### config.mk
export PLATFORM = ihp-sg13g2
export DESIGN_NAME = ext_wr_buffer
export DESIGN_NICKNAME = d
export VERILOG_FILES = /design/src/rtl/ext_wr_buffer.sv
export SDC_FILE = /design/constraint.sdc
export NUM_CORES = 1
export LEC_CHECK = 0
export ABC_AREA = 1
export ABC_CLOCK_PERIOD_IN_PS = 1660
export BUFFER_PORTS_ARGS = -buffer_cell sg13g2_buf_2
export CORE_ASPECT_RATIO = 1.2
export CORE_MARGIN = 24
export CORE_UTILIZATION = 50
export DETAILED_ROUTE_END_ITERATION = 12
export HOLD_SLACK_MARGIN = 0.05
export PLACE_DENSITY = 0.8
export SYNTH_ARGS = -nofsm -noshare
export SYNTH_HDL_FRONTEND = slang
export SYNTH_SLANG_ARGS = --single-unit
### constraint.sdc
create_clock -name i_clk -period 1.66 [get_ports i_clk]
set_input_delay 0.332 -clock i_clk [delete_from_list [all_inputs] [get_ports i_clk]]
set_output_delay 0.332 -clock i_clk [all_outputs]
set_load 0.01 [all_outputs]
### src/rtl/ext_wr_buffer.sv
// ext_wr_buffer: byte write buffer for the SoC external-bus port.
// SoC byte writes are pushed into a FIFO. They are drained to a downstream
// valid/ready byte sink, with an optional minimum idle gap between beats.
// Reads (i_ext_wstrb=0) complete immediately and do not push anything.
//
// Optional feature macro: EXT_WR_BUFFER_LEVEL_EN adds the o_level and
// o_high_water occupancy outputs.
//
// Ports:
//   i_clk, i_rst_n            clock, asynchronous active-low reset
//   i_ext_valid/wstrb/addr/data  SoC request (one push per valid assertion)
//   o_ext_ready               combinational request-complete strobe
//   o_wr_valid/addr/data      registered downstream beat, held until accepted
//   i_wr_ready                downstream accept
//   o_empty                   registered: FIFO empty and no beat pending
//   o_level, o_high_water     (optional) current and peak occupancy
module ext_wr_buffer #(
  parameter int unsigned DEPTH_LOG2 = 4,
  parameter int unsigned ADDR_W     = 16,
  parameter int unsigned GAP_CYCLES = 0
) (
  input  logic              i_clk,
  input  logic              i_rst_n,
  input  logic              i_ext_valid,
  input  logic              i_ext_wstrb,
  input  logic [ADDR_W-1:0] i_ext_addr,
  input  logic [7:0]        i_ext_data,
  output logic              o_ext_ready,
  output logic              o_wr_valid,
  output logic [ADDR_W-1:0] o_wr_addr,
  output logic [7:0]        o_wr_data,
  input  logic              i_wr_ready,
  output logic              o_empty
`ifdef EXT_WR_BUFFER_LEVEL_EN
  ,
  output logic [DEPTH_LOG2:0] o_level,
  output logic [DEPTH_LOG2:0] o_high_water
`endif
);

  localparam int unsigned DEPTH   = 1 << DEPTH_LOG2;
  localparam int unsigned PTR_W   = DEPTH_LOG2 + 1;
  localparam int unsigned ENTRY_W = ADDR_W + 8;
  localparam int unsigned CNT_W   = (GAP_CYCLES > 1) ? $clog2(GAP_CYCLES) : 1;

  typedef enum logic [1:0] {S_IDLE, S_BEAT, S_GAP} state_t;

  state_t               state, state_nxt;
  logic [CNT_W-1:0]     gap_cnt, gap_cnt_nxt;
  logic [ENTRY_W-1:0]   mem [DEPTH];
  logic [PTR_W-1:0]     wr_ptr, rd_ptr, wr_ptr_nxt, rd_ptr_nxt, level;
  logic [DEPTH_LOG2-1:0] wr_idx, rd_idx, rd_idx_p1;
  logic                 acc_done, full, fifo_empty, push, pop;
  logic [ENTRY_W-1:0]   in_entry, head_entry, next_entry, load_entry;
  logic                 load;

  // FIFO status; the pointer MSB distinguishes full from empty
  assign wr_idx     = wr_ptr[DEPTH_LOG2-1:0];
  assign rd_idx     = rd_ptr[DEPTH_LOG2-1:0];
  assign rd_idx_p1  = rd_idx + DEPTH_LOG2'(1);
  assign full       = (wr_ptr[DEPTH_LOG2] != rd_ptr[DEPTH_LOG2]) && (wr_idx == rd_idx);
  assign fifo_empty = (wr_ptr == rd_ptr);
  assign level      = wr_ptr - rd_ptr;

  // Full blocks the push even if a pop happens in the same cycle
  assign push        = i_ext_valid & i_ext_wstrb & ~acc_done & ~full;
  assign pop         = o_wr_valid & i_wr_ready;
  assign o_ext_ready = i_ext_valid & (~i_ext_wstrb | acc_done | ~full);

  assign wr_ptr_nxt = wr_ptr + PTR_W'(push);
  assign rd_ptr_nxt = rd_ptr + PTR_W'(pop);

  // Head candidates: bypass the incoming write when it is the entry to present
  assign in_entry   = {i_ext_addr, i_ext_data};
  assign head_entry = fifo_empty ? in_entry : mem[rd_idx];
  assign next_entry = (level == PTR_W'(1)) ? in_entry : mem[rd_idx_p1];

  // FIFO storage (no reset; validity is tracked by the pointers)
  always_ff @(posedge i_clk) begin
    if (push) mem[wr_idx] <= in_entry;
  end

  // Gap FSM state register
  always_ff @(posedge i_clk or negedge i_rst_n) begin
    if (!i_rst_n) begin
      state   <= S_IDLE;
      gap_cnt <= '0;
    end else begin
      state   <= state_nxt;
      gap_cnt <= gap_cnt_nxt;
    end
  end

  // Gap FSM next state; load marks a new entry being copied to the output beat
  always_comb begin
    state_nxt   = state;
    gap_cnt_nxt = gap_cnt;
    load        = 1'b0;
    load_entry  = head_entry;
    case (state)
      S_IDLE: begin
        if (!fifo_empty || push) begin
          state_nxt = S_BEAT;
          load      = 1'b1;
        end
      end
      S_BEAT: begin
        if (pop) begin
          if (GAP_CYCLES != 0) begin
            state_nxt   = S_GAP;
            gap_cnt_nxt = CNT_W'(GAP_CYCLES - 1);
          end else if ((level > PTR_W'(1)) || push) begin
            load       = 1'b1;
            load_entry = next_entry;
          end else begin
            state_nxt = S_IDLE;
          end
        end
      end
      S_GAP: begin
        // Leaving the gap straight into a beat keeps spacing at GAP_CYCLES+1
        if (gap_cnt == '0) begin
          if (!fifo_empty || push) begin
            state_nxt = S_BEAT;
            load      = 1'b1;
          end else begin
            state_nxt = S_IDLE;
          end
        end else begin
          gap_cnt_nxt = gap_cnt - CNT_W'(1);
        end
      end
      default: state_nxt = S_IDLE;
    endcase
  end

  // Pointers, accept flag and registered outputs
  always_ff @(posedge i_clk or negedge i_rst_n) begin
    if (!i_rst_n) begin
      wr_ptr     <= '0;
      rd_ptr     <= '0;
      acc_done   <= 1'b0;
      o_wr_valid <= 1'b0;
      o_wr_addr  <= '0;
      o_wr_data  <= '0;
      o_empty    <= 1'b1;
    end else begin
      wr_ptr     <= wr_ptr_nxt;
      rd_ptr     <= rd_ptr_nxt;
      if (push) acc_done <= 1'b1;
      else if (!i_ext_valid) acc_done <= 1'b0;
      o_wr_valid <= (state_nxt == S_BEAT);
      if (load) {o_wr_addr, o_wr_data} <= load_entry;
      o_empty    <= (wr_ptr_nxt == rd_ptr_nxt) && (state_nxt != S_BEAT);
    end
  end

`ifdef EXT_WR_BUFFER_LEVEL_EN
  logic [PTR_W-1:0] level_nxt;
  assign level_nxt = wr_ptr_nxt - rd_ptr_nxt;

  // Occupancy and peak occupancy since reset
  always_ff @(posedge i_clk or negedge i_rst_n) begin
    if (!i_rst_n) begin
      o_level      <= '0;
      o_high_water <= '0;
    end else begin
      o_level <= level_nxt;
      if (level_nxt > o_high_water) o_high_water <= level_nxt;
    end
  end
`endif

endmodule

### ihp-sg13g2_excerpts/config.mk
# From ihp-sg13g2/config.mk (excerpt)
# A value set with ?= is a default, which the design's own settings replace.
export DONT_USE_CELLS += \
sg13g2_lgcp_1 \
sg13g2_sighold \
sg13g2_slgcp_1 \
sg13g2_dfrbp_2
export IO_PLACER_V ?= Metal2
export IO_PLACER_H ?= Metal3
export CORE_MARGIN ?= 17.5
export PLACE_DENSITY ?= 0.65
export MIN_ROUTING_LAYER    ?= Metal2
export MAX_ROUTING_LAYER    ?= Metal5
### ihp-sg13g2_excerpts/tech.lef
# From ihp-sg13g2/lef/sg13g2_tech.lef (excerpt)
LAYER Metal1
  TYPE ROUTING ;
  DIRECTION HORIZONTAL ;
  PITCH 0.42 ;
  WIDTH 0.16 ;
END Metal1
LAYER Metal2
  TYPE ROUTING ;
  DIRECTION VERTICAL ;
  PITCH 0.48 ;
  WIDTH 0.20 ;
END Metal2
LAYER Metal3
  TYPE ROUTING ;
  DIRECTION HORIZONTAL ;
  PITCH 0.42 ;
  WIDTH 0.20 ;
END Metal3
LAYER Metal4
  TYPE ROUTING ;
  DIRECTION VERTICAL ;
  PITCH 0.48 ;
  WIDTH 0.20 ;
END Metal4
LAYER Metal5
  TYPE ROUTING ;
  DIRECTION HORIZONTAL ;
  PITCH 0.42 ;
  WIDTH 0.20 ;
END Metal5
# From ihp-sg13g2/lef/sg13g2_stdcell.lef (excerpt)
SITE CoreSite
  CLASS CORE ;
  SIZE 0.48 BY 3.78 ;
END CoreSite
### ihp-sg13g2_excerpts/setRC.tcl
# From ihp-sg13g2/setRC.tcl (excerpt)
# Resistance in kohm and capacitance in pF, per um of wire. Final timing uses extracted values instead.
set_layer_rc -layer Metal2 -resistance 2.53519E-03 -capacitance 1.69121E-04
set_layer_rc -layer Metal3 -resistance 1.54329E-03 -capacitance 1.82832E-04
set_layer_rc -layer Metal4 -resistance 6.31424E-04 -capacitance 1.66454E-04
set_layer_rc -layer Metal5 -resistance 6.84051E-04 -capacitance 8.57431E-05
set_wire_rc -signal -resistance 2.07259E-03 -capacitance 1.73072E-04
set_wire_rc -clock -resistance 2.48603E-03 -capacitance 1.44812E-04
### ihp-sg13g2_excerpts/cells.lib
/* An excerpt, not the whole library; the values are those that the flow read. Cells: for some kinds
   of gate, the type with the most total area after synthesis of the first run. It also covers part
   of the worst setup path after layout of the first run. Some of that path's arcs have their delay
   table, in full. Of an arc's conditions, only those that set its delay on the path are kept. Other
   cells, attributes and tables are omitted. */
/* ihp-sg13g2/lib/sg13g2_stdcell_typ_1p20V_25C.lib */
library (sg13g2_stdcell_typ_1p20V_25C) {
  delay_model : table_lookup;
  capacitive_load_unit (1,pf);
  leakage_power_unit : "1pW";
  time_unit : "1ns";
  voltage_unit : "1V";
  input_threshold_pct_fall : 50;
  input_threshold_pct_rise : 50;
  nom_temperature : 25;
  nom_voltage : 1.2;
  output_threshold_pct_fall : 50;
  output_threshold_pct_rise : 50;
  slew_lower_threshold_pct_fall : 20;
  slew_lower_threshold_pct_rise : 20;
  slew_upper_threshold_pct_fall : 80;
  slew_upper_threshold_pct_rise : 80;
  operating_conditions (sg13g2_stdcell_typ_1p20V_25C) {
    process : 1;
    temperature : 25;
    voltage : 1.2;
  }
  lu_table_template (TIMING_DELAY_7x7ds1) {
    variable_1 : input_net_transition;
    variable_2 : total_output_net_capacitance;
  }
  cell (sg13g2_buf_4) {
    area : 14.5152;
    pin (X) {
      direction : "output";
      function : "A";
      max_capacitance : 1.2;
      timing () {
        related_pin : "A";
        timing_sense : positive_unate;
        timing_type : combinational;
        cell_rise (TIMING_DELAY_7x7ds1) {
          index_1 ("0.0186, 0.0966, 0.174, 0.3294, 0.6408, 1.263, 2.5074");
          index_2 ("0.001, 0.0936, 0.156, 0.2592, 0.432, 0.72, 1.2");
          values ( \
            "0.0708627, 0.146472, 0.190494, 0.262318, 0.382614, 0.582578, 0.915767", \
            "0.112562, 0.189354, 0.233147, 0.305124, 0.425221, 0.625319, 0.958699", \
            "0.142069, 0.221334, 0.264958, 0.336668, 0.456993, 0.657009, 0.989728", \
            "0.186016, 0.270647, 0.313167, 0.384914, 0.504516, 0.704125, 1.03711", \
            "0.250398, 0.343617, 0.387176, 0.458528, 0.576566, 0.774763, 1.10751", \
            "0.343592, 0.452729, 0.497676, 0.567669, 0.685707, 0.882699, 1.21466", \
            "0.476174, 0.609273, 0.659483, 0.731131, 0.84833, 1.04444, 1.3752" \
          );
        }
      }
    }
    pin (A) {
      direction : "input";
      capacitance : 0.00370215;
      rise_capacitance : 0.0038592;
      fall_capacitance : 0.00354511;
    }
  }
  cell (sg13g2_dfrbpq_1) {
    area : 48.9888;
    cell_leakage_power : 510.516;
    pin (Q) {
      direction : "output";
      function : "IQ";
      max_capacitance : 0.3;
    }
    pin (CLK) {
      direction : "input";
      capacitance : 0.00276968;
      rise_capacitance : 0.00296935;
      fall_capacitance : 0.00253673;
    }
    pin (D) {
      direction : "input";
      capacitance : 0.00141962;
      rise_capacitance : 0.00140953;
      fall_capacitance : 0.00142972;
    }
    pin (RESET_B) {
      direction : "input";
      capacitance : 0.00508666;
      rise_capacitance : 0.00509659;
      fall_capacitance : 0.00507838;
    }
    ff (IQ,IQN) {
      clear : "RESET_B'";
      clocked_on : "CLK";
      next_state : "D";
    }
  }
  cell (sg13g2_nand2_1) {
    area : 7.2576;
    cell_leakage_power : 81.2456;
    pin (Y) {
      direction : "output";
      function : "!(A*B)";
      max_capacitance : 0.3;
    }
    pin (A) {
      direction : "input";
      capacitance : 0.00288593;
      rise_capacitance : 0.00292764;
      fall_capacitance : 0.00284422;
    }
    pin (B) {
      direction : "input";
      capacitance : 0.00297812;
      rise_capacitance : 0.00309603;
      fall_capacitance : 0.0028602;
    }
  }
  cell (sg13g2_nand2_2) {
    area : 10.8864;
    pin (Y) {
      direction : "output";
      function : "!(A*B)";
      max_capacitance : 0.6;
      timing () {
        related_pin : "A";
        timing_sense : negative_unate;
        timing_type : combinational;
        cell_rise (TIMING_DELAY_7x7ds1) {
          index_1 ("0.0186, 0.0966, 0.174, 0.3294, 0.6408, 1.263, 2.5074");
          index_2 ("0.001, 0.0468, 0.078, 0.1296, 0.216, 0.36, 0.6");
          values ( \
            "0.0204448, 0.0866931, 0.130066, 0.201709, 0.321519, 0.521535, 0.854174", \
            "0.0389719, 0.129352, 0.17423, 0.246253, 0.366263, 0.566894, 0.898911", \
            "0.0479238, 0.162963, 0.213153, 0.287989, 0.408361, 0.608127, 0.94122", \
            "0.0586559, 0.215349, 0.278572, 0.365618, 0.493871, 0.696396, 1.0294", \
            "0.0700427, 0.290943, 0.376267, 0.490198, 0.644725, 0.866484, 1.20814", \
            "0.0791267, 0.387389, 0.510154, 0.665455, 0.870482, 1.14542, 1.53377", \
            "0.0791996, 0.503868, 0.678895, 0.90381, 1.19155, 1.56492, 2.05927" \
          );
        }
      }
    }
    pin (A) {
      direction : "input";
      capacitance : 0.00559162;
      rise_capacitance : 0.00568422;
      fall_capacitance : 0.00549903;
    }
    pin (B) {
      direction : "input";
      capacitance : 0.00571313;
      rise_capacitance : 0.00595231;
      fall_capacitance : 0.00547395;
    }
  }
  cell (sg13g2_o21ai_1) {
    area : 9.072;
    cell_leakage_power : 126.64;
    pin (Y) {
      direction : "output";
      function : "!((A1+A2)*B1)";
      max_capacitance : 0.3;
    }
    pin (A1) {
      direction : "input";
      capacitance : 0.00337155;
      rise_capacitance : 0.00346418;
      fall_capacitance : 0.00327892;
    }
    pin (A2) {
      direction : "input";
      capacitance : 0.0033406;
      rise_capacitance : 0.00352754;
      fall_capacitance : 0.00315366;
    }
    pin (B1) {
      direction : "input";
      capacitance : 0.00320963;
      rise_capacitance : 0.00329962;
      fall_capacitance : 0.00311964;
    }
  }
  cell (sg13g2_xor2_1) {
    area : 14.5152;
    pin (X) {
      direction : "output";
      function : "(A^B)";
      max_capacitance : 0.3;
      timing () {
        related_pin : "B";
        timing_sense : positive_unate;
        timing_type : combinational;
        when : "!A";
        cell_rise (TIMING_DELAY_7x7ds1) {
          index_1 ("0.0186, 0.0966, 0.174, 0.3294, 0.6408, 1.263, 2.5074");
          index_2 ("0.001, 0.0234, 0.039, 0.0648, 0.108, 0.18, 0.3");
          values ( \
            "0.0748588, 0.203347, 0.292217, 0.440351, 0.688996, 1.10486, 1.79748", \
            "0.106176, 0.236836, 0.326459, 0.474968, 0.723575, 1.1395, 1.83238", \
            "0.127468, 0.258204, 0.347816, 0.496313, 0.745252, 1.16054, 1.85355", \
            "0.158904, 0.289961, 0.379787, 0.528071, 0.776976, 1.1926, 1.8856", \
            "0.203132, 0.33678, 0.426962, 0.574869, 0.823816, 1.23898, 1.93141", \
            "0.26273, 0.40308, 0.493507, 0.641577, 0.890709, 1.30495, 1.99694", \
            "0.338786, 0.497061, 0.586137, 0.734581, 0.983348, 1.39776, 2.08997" \
          );
        }
      }
    }
    pin (A) {
      direction : "input";
      capacitance : 0.00574527;
      rise_capacitance : 0.00581365;
      fall_capacitance : 0.00567688;
    }
    pin (B) {
      direction : "input";
      capacitance : 0.00513561;
      rise_capacitance : 0.00521677;
      fall_capacitance : 0.00505445;
    }
  }
}
Cells and area after synthesis of the first run, for the excerpt's cell types.
Cells by type: dfrbpq_1 (count 421, area of all instances 20624.3 µm²); nand2_1 (count 721, area of all instances 5232.7 µm²); o21ai_1 (count 432, area of all instances 3919.1 µm²); buf_4 (count 40, area of all instances 580.6 µm²); nand2_2 (count 23, area of all instances 250.4 µm²); xor2_1 (count 3, area of all instances 43.5 µm²); other types (26) (count 1173, area of all instances 11499.8 µm²); total (count 2813, area of all instances 42150.4 µm²).

Slew, load and delay along the final worst setup path of the first run. Extracted parasitics: loads include the wires, and delays are computed at the effective capacitance, not at the whole load.

Path kind: register to register. Clock arrival at the launching flip-flop: 0.2833 ns.

Arc by arc: dfrbpq_1 (arc CLK->Q, edges rise->rise, wire delay to the input 0.0000 ns, slew at the input 0.0246 ns, load 0.0151 pF, arc delay 0.2002 ns); buf_4 (arc A->X, edges rise->rise, wire delay to the input 0.0001 ns, slew at the input 0.0695 ns, load 0.0589 pF, arc delay 0.1454 ns); xor2_1 (arc B->X, edges rise->rise, wire delay to the input 0.0008 ns, slew at the input 0.0740 ns, load 0.0118 pF, arc delay 0.1596 ns); nor3_2 (arc A->Y, edges rise->fall, wire delay to the input 0.0002 ns, slew at the input 0.1238 ns, load 0.0134 pF, arc delay 0.0840 ns); nand2_2 (arc A->Y, edges fall->rise, wire delay to the input 0.0002 ns, slew at the input 0.0540 ns, load 0.0098 pF, arc delay 0.0436 ns); nand2b_2 (arc B->Y, edges rise->fall, wire delay to the input 0.0000 ns, slew at the input 0.0512 ns, load 0.0165 pF, arc delay 0.0734 ns); nor2_2 (arc B->Y, edges fall->rise, wire delay to the input 0.0002 ns, slew at the input 0.0641 ns, load 0.0152 pF, arc delay 0.0911 ns); inv_2 (arc A->Y, edges rise->fall, wire delay to the input 0.0002 ns, slew at the input 0.0835 ns, load 0.0140 pF, arc delay 0.0535 ns); nor2_2 (arc A->Y, edges fall->rise, wire delay to the input 0.0002 ns, slew at the input 0.0375 ns, load 0.0328 pF, arc delay 0.1409 ns); buf_2 (arc A->X, edges rise->rise, wire delay to the input 0.0004 ns, slew at the input 0.1500 ns, load 0.0133 pF, arc delay 0.1295 ns); nand2_2 (arc A->Y, edges rise->fall, wire delay to the input 0.0002 ns, slew at the input 0.0423 ns, load 0.0167 pF, arc delay 0.0708 ns); buf_4 (arc A->X, edges fall->fall, wire delay to the input 0.0000 ns, slew at the input 0.0844 ns, load 0.0493 pF, arc delay 0.1272 ns); buf_4 (arc A->X, edges fall->fall, wire delay to the input 0.0018 ns, slew at the input 0.0525 ns, load 0.0396 pF, arc delay 0.1054 ns); o21ai_1 (arc A2->Y, edges fall->rise, wire delay to the input 0.0001 ns, slew at the input 0.0443 ns, load 0.0057 pF, arc delay 0.1020 ns).

Arrival time: 1.8141 ns. Required time: 1.8068 ns. Setup slack: -0.0072 ns.

==> results of run 1 <==
power by group through the flow:
stage / sequential (uW) / clock (uW) / combinational [uW]
after floorplan: 21200 / 0 / 11400
after global placement: 21800 / 0 / 16500
after detailed placement: 21900 / 0 / 16900
after CTS: 21800 / 8720 / 17100
after global routing: 22200 / 9070 / 19500
final: 21900 / 8760 / 17900
layer usage:
layer / up-vias / share of wire (%) / GRT usage, %
Metal1: 10989 / - / -
Metal2: 10322 / 46 / 27.63
Metal3: 1392 / 44 / 17.96
Metal5: - / 0.32 / 0
Metal4: 42 / 9.9 / 0.9869
timing repair:
action	in CTS	in global routing
setup endpoints to repair	24	125
gates resized for setup	11	63
pin swaps	0	10
setup buffers	0	15
Yosys cell counts:
master / instances
nor2_1: 69
dfrbpq_1: 421
a21o_1: 1
inv_1: 61
inv_2: 6
nand2_1: 721
inv_8: 1
nand4_1: 52
inv_4: 3
nand3_1: 204
nand2b_2: 2
nor4_1: 6
xnor2_1: 14
nor2_2: 35
a21oi_1: 147
buf_2: 100
nand2_2: 23
a22oi_1: 189
nand2b_1: 2
buf_1: 69
xor2_1: 3
and2_1: 14
tiehi: 1
a21oi_2: 1
a221oi_1: 3
nor3_1: 32
o21ai_1: 432
buf_8: 47
nor3_2: 2
and3_1: 4
nor2b_1: 108
buf_4: 40
sequential cells by signal, summed over array words and instances, names as in the netlist:
name	count
acc_done	1
mem	384
o_empty	1
o_wr_addr	16
o_wr_data	8
rd_ptr	5
state	1
wr_ptr	5
logic make-up after synthesis:
kind of cell	count (synthesis)	synth area share, %
AO/OA/AOI/OAI	773	17.49
XOR/XNOR	17	0.5854
buffers and inverters	327	8.359
flip-flops	421	48.93
other	1	0.01722
AND/OR/NAND/NOR	1274	24.61
through the flow:
stage | area [um2] | instances
6_report | 50400 | 3522
2_1_floorplan | 44940 | 3196
3_5_place_dp | 47010 | 3441
5_1_grt | 50400 | 3522
3_3_place_gp | 47010 | 3441
4_1_cts | 50030 | 3507
worst reg2reg max path: cells and delay by family, from the launching register on:
family | cells | stage delay (ns)
and+or+nand+nor | 6 | 0.49
xor gates and xnor gates | 1 | 0.16
DFF | 1 | 0.20
buffers and inverters | 5 | 0.57
AOI/OAI and AO/OA | 1 | 0.10
layout by cell type (no fill, tap or decap), drive strengths merged:
cell type,n
nand2,744
buf,582
o21ai,432
dfrbpq,421
tiehi,384
nand3,204
a22oi,189
a21oi,148
nor2b,108
nor2,104
inv,71
nand4,52
nor3,34
xnor2,14
and2,14
nor4,6
and3,4
nand2b,4
xor2,3
a221oi,3
a21o,1
worst paths after layout:
check | cells past startpoint | start | slack (ns) | end
max reg2reg | 13 | rd_ptr[0]$_DFF_PN0_ | -0.007 | mem[11][8]$_DFFE_PP_
min | 2 | i_ext_valid | 0.25 | acc_done$_DFFE_PN0P_
min in group asynchronous | 1 | i_rst_n | 0.29 | rd_ptr[3]$_DFF_PN0_
max | 13 | rd_ptr[0]$_DFF_PN0_ | -0.007 | mem[11][8]$_DFFE_PP_
min reg2reg | 2 | mem[3][7]$_DFFE_PP_ | 0.29 | mem[3][7]$_DFFE_PP_
max in group asynchronous | 3 | i_rst_n | 0.94 | o_wr_addr[6]$_DFFE_PN0P_
final cells by class:
| cell class | count | area (um2) |
|---|---|---|
| multi-input combinational | 2064 | 18070 |
| inverter | 71 | 433.6 |
| clock buffer | 66 | 2972 |
| sequential | 421 | 20630 |
| fill | 4280 | 32730 |
| tie | 384 | 2787 |
| timing repair buffer | 516 | 5501 |
==> impl_metrics.yaml, run 1 <==
grt:
  grt_max_degree: 9
  grt_pass1_vias: 21275
  gr-total-overflow: 0
  grt_first_pass_wirelength_mm: 153.0
  antenna_found_initial: 0
  grt_use_total_pct: 11.38
sta:
  setup_viol: 1
  fin_crit_ns: 1.667
  hold_slack_ns: 0.2479
  fin_skew_ns: 0.007270
  tightestPinTransition_ns: 0.3150
  drv_slew: 0
  timing.fmax_ghz: 0.5998
  tns_ns: -0.007224
  maxSlewHeadroom_pct: 87.44
  final_hold_viol_count: 0
  rsz0062_at_grt: "true"
  drv_fanout: 0
  period_share_pct: 100.4
  worst_slack_ns: -0.007224
status:
  failed_checks: "setup timing"
  status: "finished with violations"
power_and_ir_drop:
  p_sw_uw: 16120
  finalPower_uw: 48520
  pwr-share-clk_pct: 18.1
  ir_worst_vdd_uv: 25370
  power.share.sequential_pct: 45.1
  leakage_uw: 2.365
  combPwrFrac_pct: 36.8
  swShare_pct: 33.22
  p_per_area_mw_per_mm2: 962.7
  power.internal_uw: 32400
run:
  cap_violations: 0
setup_path:
  crit_family: "buffers and inverters"
  setup.worst_path.start_class: "flop"
  cp.required_ns: 1.81
  endpoint_kind: "flop"
  max_stage_delay_ns: 0.20
  cp_num_buf_inv: 5
  worst-path-max-fanout: 8
  arrival_ns: 1.81
  critPathSlowestCell: "dfrbpq_1"
  crit_chain: "buf_4 > xor2_1 > nor3_2 > nand2_2 > nand2b_2 > nor2_2 > inv_2 > nor2_2 > buf_2 > nand2_2 > buf_4 > buf_4 > o21ai_1"
  path_class: "reg -> reg"
  crit_top_cell: "buf_4"
yosys:
  syn_inst: 2813
  seq_area_frac_synth_pct: 48.93
  yosysTopAreaCellShare_pct: 48.93
  synth_top_area_cell: "dfrbpq_1"
  yosys-top-cells-area: "dfrbpq_1, nand2_1, o21ai_1"
  netlist_area_mm2: 0.04216
  ys_types: 32
  ys_warn_count: 1
  ys_ff_latch: 421
  syn_area_per_cell_um2: 14.99
floorplanning:
  num_rows: 83
  design.core.area_mm2: 0.08313
  fp.dieArea_mm2: 0.1146
  die_x_um: 313.1
  taps: 0
  pin_count: 56
  start_util_pct: 50.71
  die_y_um: 366.1
detailed_routing:
  viasPerCell: 6.458
  routedWlPerCell_um: 29.04
  drtAntennaViolNets: 0
  wl_metal2_mm: 47.14
  metal4_length_mm: 10.17
  drtIter0Drc: 1922
  wirelength_mm: 102.3
  drtPass1Iterations: 5
  num_vias: 22745
  drcViolationCount: 0
  wl_metal3_mm: 44.65
clock_tree:
  cts_sinks: 421
  clockBufferDepth: 3
  holdBufCountCts: 0
  root_buffer: "buf_16"
  htree_levels: 3
  clkTransAtPathRegs_ns: 0.02
  numCtsBuffers: 62
  cts_tree: "built"
  clk_latency_ns: 0.29
placed_design:
  gp_congestion: 0.5098
  place_ws_ns: -0.1058
  portBuffers: 55
  post-dp-hpwl_mm: 78.01
layout:
  layout.nets: 3549
  diodes: 0
  drive_gt1_share_pct: 12.49
  area_growth_pct: 19.54
  utilization_pct: 60.63
min_path:
  hold_path.class: "in -> reg"
(Power assumes the default switching activity.)
==> inputs of run 2 (changes only) <==
--- a/config.mk
+++ b/config.mk
@@ -6,14 +6,14 @@
 export NUM_CORES = 1
 export LEC_CHECK = 0
 export ABC_AREA = 1
-export ABC_CLOCK_PERIOD_IN_PS = 1660
-export BUFFER_PORTS_ARGS = -buffer_cell sg13g2_buf_2
+export ABC_CLOCK_PERIOD_IN_PS = 1900
 export CORE_ASPECT_RATIO = 1.2
 export CORE_MARGIN = 24
 export CORE_UTILIZATION = 50
 export DETAILED_ROUTE_END_ITERATION = 12
+export DONT_BUFFER_PORTS = 1
 export HOLD_SLACK_MARGIN = 0.05
-export PLACE_DENSITY = 0.8
+export PLACE_DENSITY = 0.79
 export SYNTH_ARGS = -nofsm -noshare
 export SYNTH_HDL_FRONTEND = slang
 export SYNTH_SLANG_ARGS = --single-unit
==> constraint.sdc (replaced) <==
create_clock -name i_clk -period 1.9 [get_ports i_clk]
set_input_delay 0.38 -clock i_clk [delete_from_list [all_inputs] [get_ports i_clk]]
set_output_delay 0.38 -clock i_clk [all_outputs]
set_load 0.01 [all_outputs]
==> run 2 against run 1 <==
  * Largest power group unchanged
  * Sequential cell count is the same
  * Total power decreased by 15%
  * Clock-buffer cell count did not move
  * Cell count down 2.8%
  * Core utilization shrank 2.3 points
  * Die area unchanged
  * The flow now finishes without violations
  * First-iteration DRC count grew 17%
  * Maximum frequency decreased by 7.8%
  * Wire length is 1.2% higher
  * Clock skew about the same
  * Critical path type unchanged
  * Register-to-register slack improved by 0.10 ns
==> impl_metrics.yaml, run 2 (synthesized netlist as in run 1, its figures left out) <==
status:
  status: "completed"
setup_path:
  cp.required_ns: 2.07
  endpoint_kind: "flop"
  arrival_ns: 1.97
  setup.worst_path.start_class: "flop"
  worst-path-max-fanout: 8
  path_class: "reg -> reg"
clock_tree:
  cts_sinks: 421
  htree_levels: 3
  clk_latency_ns: 0.29
  holdBufCountCts: 0
  cts_tree: "built"
  clockBufferDepth: 3
  root_buffer: "buf_16"
  clkTransAtPathRegs_ns: 0.03
  numCtsBuffers: 62
detailed_routing:
  drtIter0Drc: 2248
  drtAntennaViolNets: 0
  drcViolationCount: 0
  routedWlPerCell_um: 30.24
  drtPass1Iterations: 5
  wirelength_mm: 103.5
  viasPerCell: 6.779
  num_vias: 23199
layout:
  diodes: 0
  largest_reg_flops: 384
  final_cell_mix: "nand2_1, o21ai_1, dfrbpq_1, tiehi, buf_1"
  area_growth_pct: 14.94
  drive_gt1_share_pct: 8.036
  layout_commonest_cell: "nand2_1"
  top_regs: "mem (384), o_wr_addr (16), o_wr_data (8)"
  stdcell_count: 3422
  final_area_mm2: 0.04846
  layout.nets: 3449
  utilization_pct: 58.29
  top_register: "mem"
floorplanning:
  design.core.area_mm2: 0.08313
  die_y_um: 366.1
  taps: 0
  start_util_pct: 50.71
  die_x_um: 313.1
  num_rows: 83
  fp.dieArea_mm2: 0.1146
  pin_count: 56
power_and_ir_drop:
  ir_worst_vdd_uv: 22360
  p_per_area_mw_per_mm2: 853.7
  leakage_uw: 2.452
sta:
  rsz0062_at_grt: "true"
  fin_skew_ns: 0.007584
  setup_viol: 0
  tightestPinTransition_ns: 0.3587
  drv_slew: 0
  hold_slack_ns: 0.1958
  drv_fanout: 0
  maxSlewHeadroom_pct: 85.69
  period_share_pct: 95.14
  final_hold_viol_count: 0
  fin_crit_ns: 1.808
  timing.fmax_ghz: 0.5532
min_path:
  hold_path.class: "in -> async"
grt:
  gr-total-overflow: 0
  grt_max_degree: 38
  grt_first_pass_wirelength_mm: 155.4
  grt_use_total_pct: 11.49
  antenna_found_initial: 0
  grt_pass1_vias: 21275
placed_design:
  portBuffers: 0
  dpl.cell_count: 3347
  gp_congestion: 0.5396
  placed_area_mm2: 0.04531
  post-dp-hpwl_mm: 78.94
run:
  cap_violations: 0
run 2: cell count changes in the layout (fill, tap and decap cells not counted), moves of 3 or more:
cell,before,now
buf_1,241,288
buf_4,79,22
nor2_2,41,38
and2_1,11,14
buf_2,139,89
nand2_2,34,26
and2_2,3,0
nand2_1,710,718
buf_8,58,18
nor2_1,63,66
run 2: repair_timing:
item | 4_1_cts | 5_1_grt
endpoints found under the setup margin | 0 | 144
gates resized for setup | 0 | 34
setup buffers | 0 | 9
run 2: worst max-delay path, stage by stage (launching register included):
cell      delay (ns)
dfrbpq_1        0.18
buf_2           0.13
inv_1           0.11
nor2_2          0.16
buf_1           0.24
buf_1           0.22
a21oi_1         0.11
nand3_1         0.06
nand3_1         0.09
nand2_1         0.12
nand2_1         0.07
nand2_1         0.05
o21ai_1         0.06
a21oi_1         0.08
run 2: worst paths after layout:
kind | from | end | slack, ns | cells past startpoint
worst max-delay path | rd_ptr[1]$_DFF_PN0_ | o_wr_data[1]$_DFFE_PN0P_ | 0.09 | 13
worst min-delay path | i_rst_n | o_wr_data[4]$_DFFE_PN0P_ | 0.20 | 0
worst max register to register | rd_ptr[1]$_DFF_PN0_ | o_wr_data[1]$_DFFE_PN0P_ | 0.09 | 13
worst min register to register | wr_ptr[4]$_DFF_PN0_ | wr_ptr[4]$_DFF_PN0_ | 0.29 | 1
max in group asynchronous | i_rst_n | o_wr_addr[9]$_DFFE_PN0P_ | 1.67 | 0
min in group i_clk | i_ext_valid | acc_done$_DFFE_PN0P_ | 0.21 | 1
run 2: per-layer routing:
layer   up-vias  wire (um)  track usage, %
Metal1    10805          -               -
Metal2    10581      47310           28.84
Metal3     1727      44200           17.47
Metal4       86      11520          0.9273
Metal5        -        458               0
run 2: cell type report:
cell class	count	area [um2]
tie	384	2787
inverter	71	426.4
multi-input combinational	2064	18030
timing repair buffer	416	3618
fill	4350	34670
clock buffer	66	2972
sequential	421	20630
run 2: where the power goes:
part,total (uW),switching (uW),internal (uW)
Combinational,14500,9350,5160
Sequential,19200,2050,17200
Clock,7630,2620,5010
Total,41400,14000,27300
run 2: stage by stage:
| step | TNS, ns | total power, uW | worst slack [ns] |
|---|---|---|---|
| 6_report | 0 | 41370 | 0.09239 |
| 5_1_grt | -0.02511 | 43190 | -0.01918 |
| 2_1_floorplan | 0 | 28460 | 0.4535 |
| 3_3_place_gp | 0 | 32460 | 0.06291 |
| 3_5_place_dp | 0 | 33110 | 0.009554 |
| 4_1_cts | 0 | 40780 | 0.004215 |
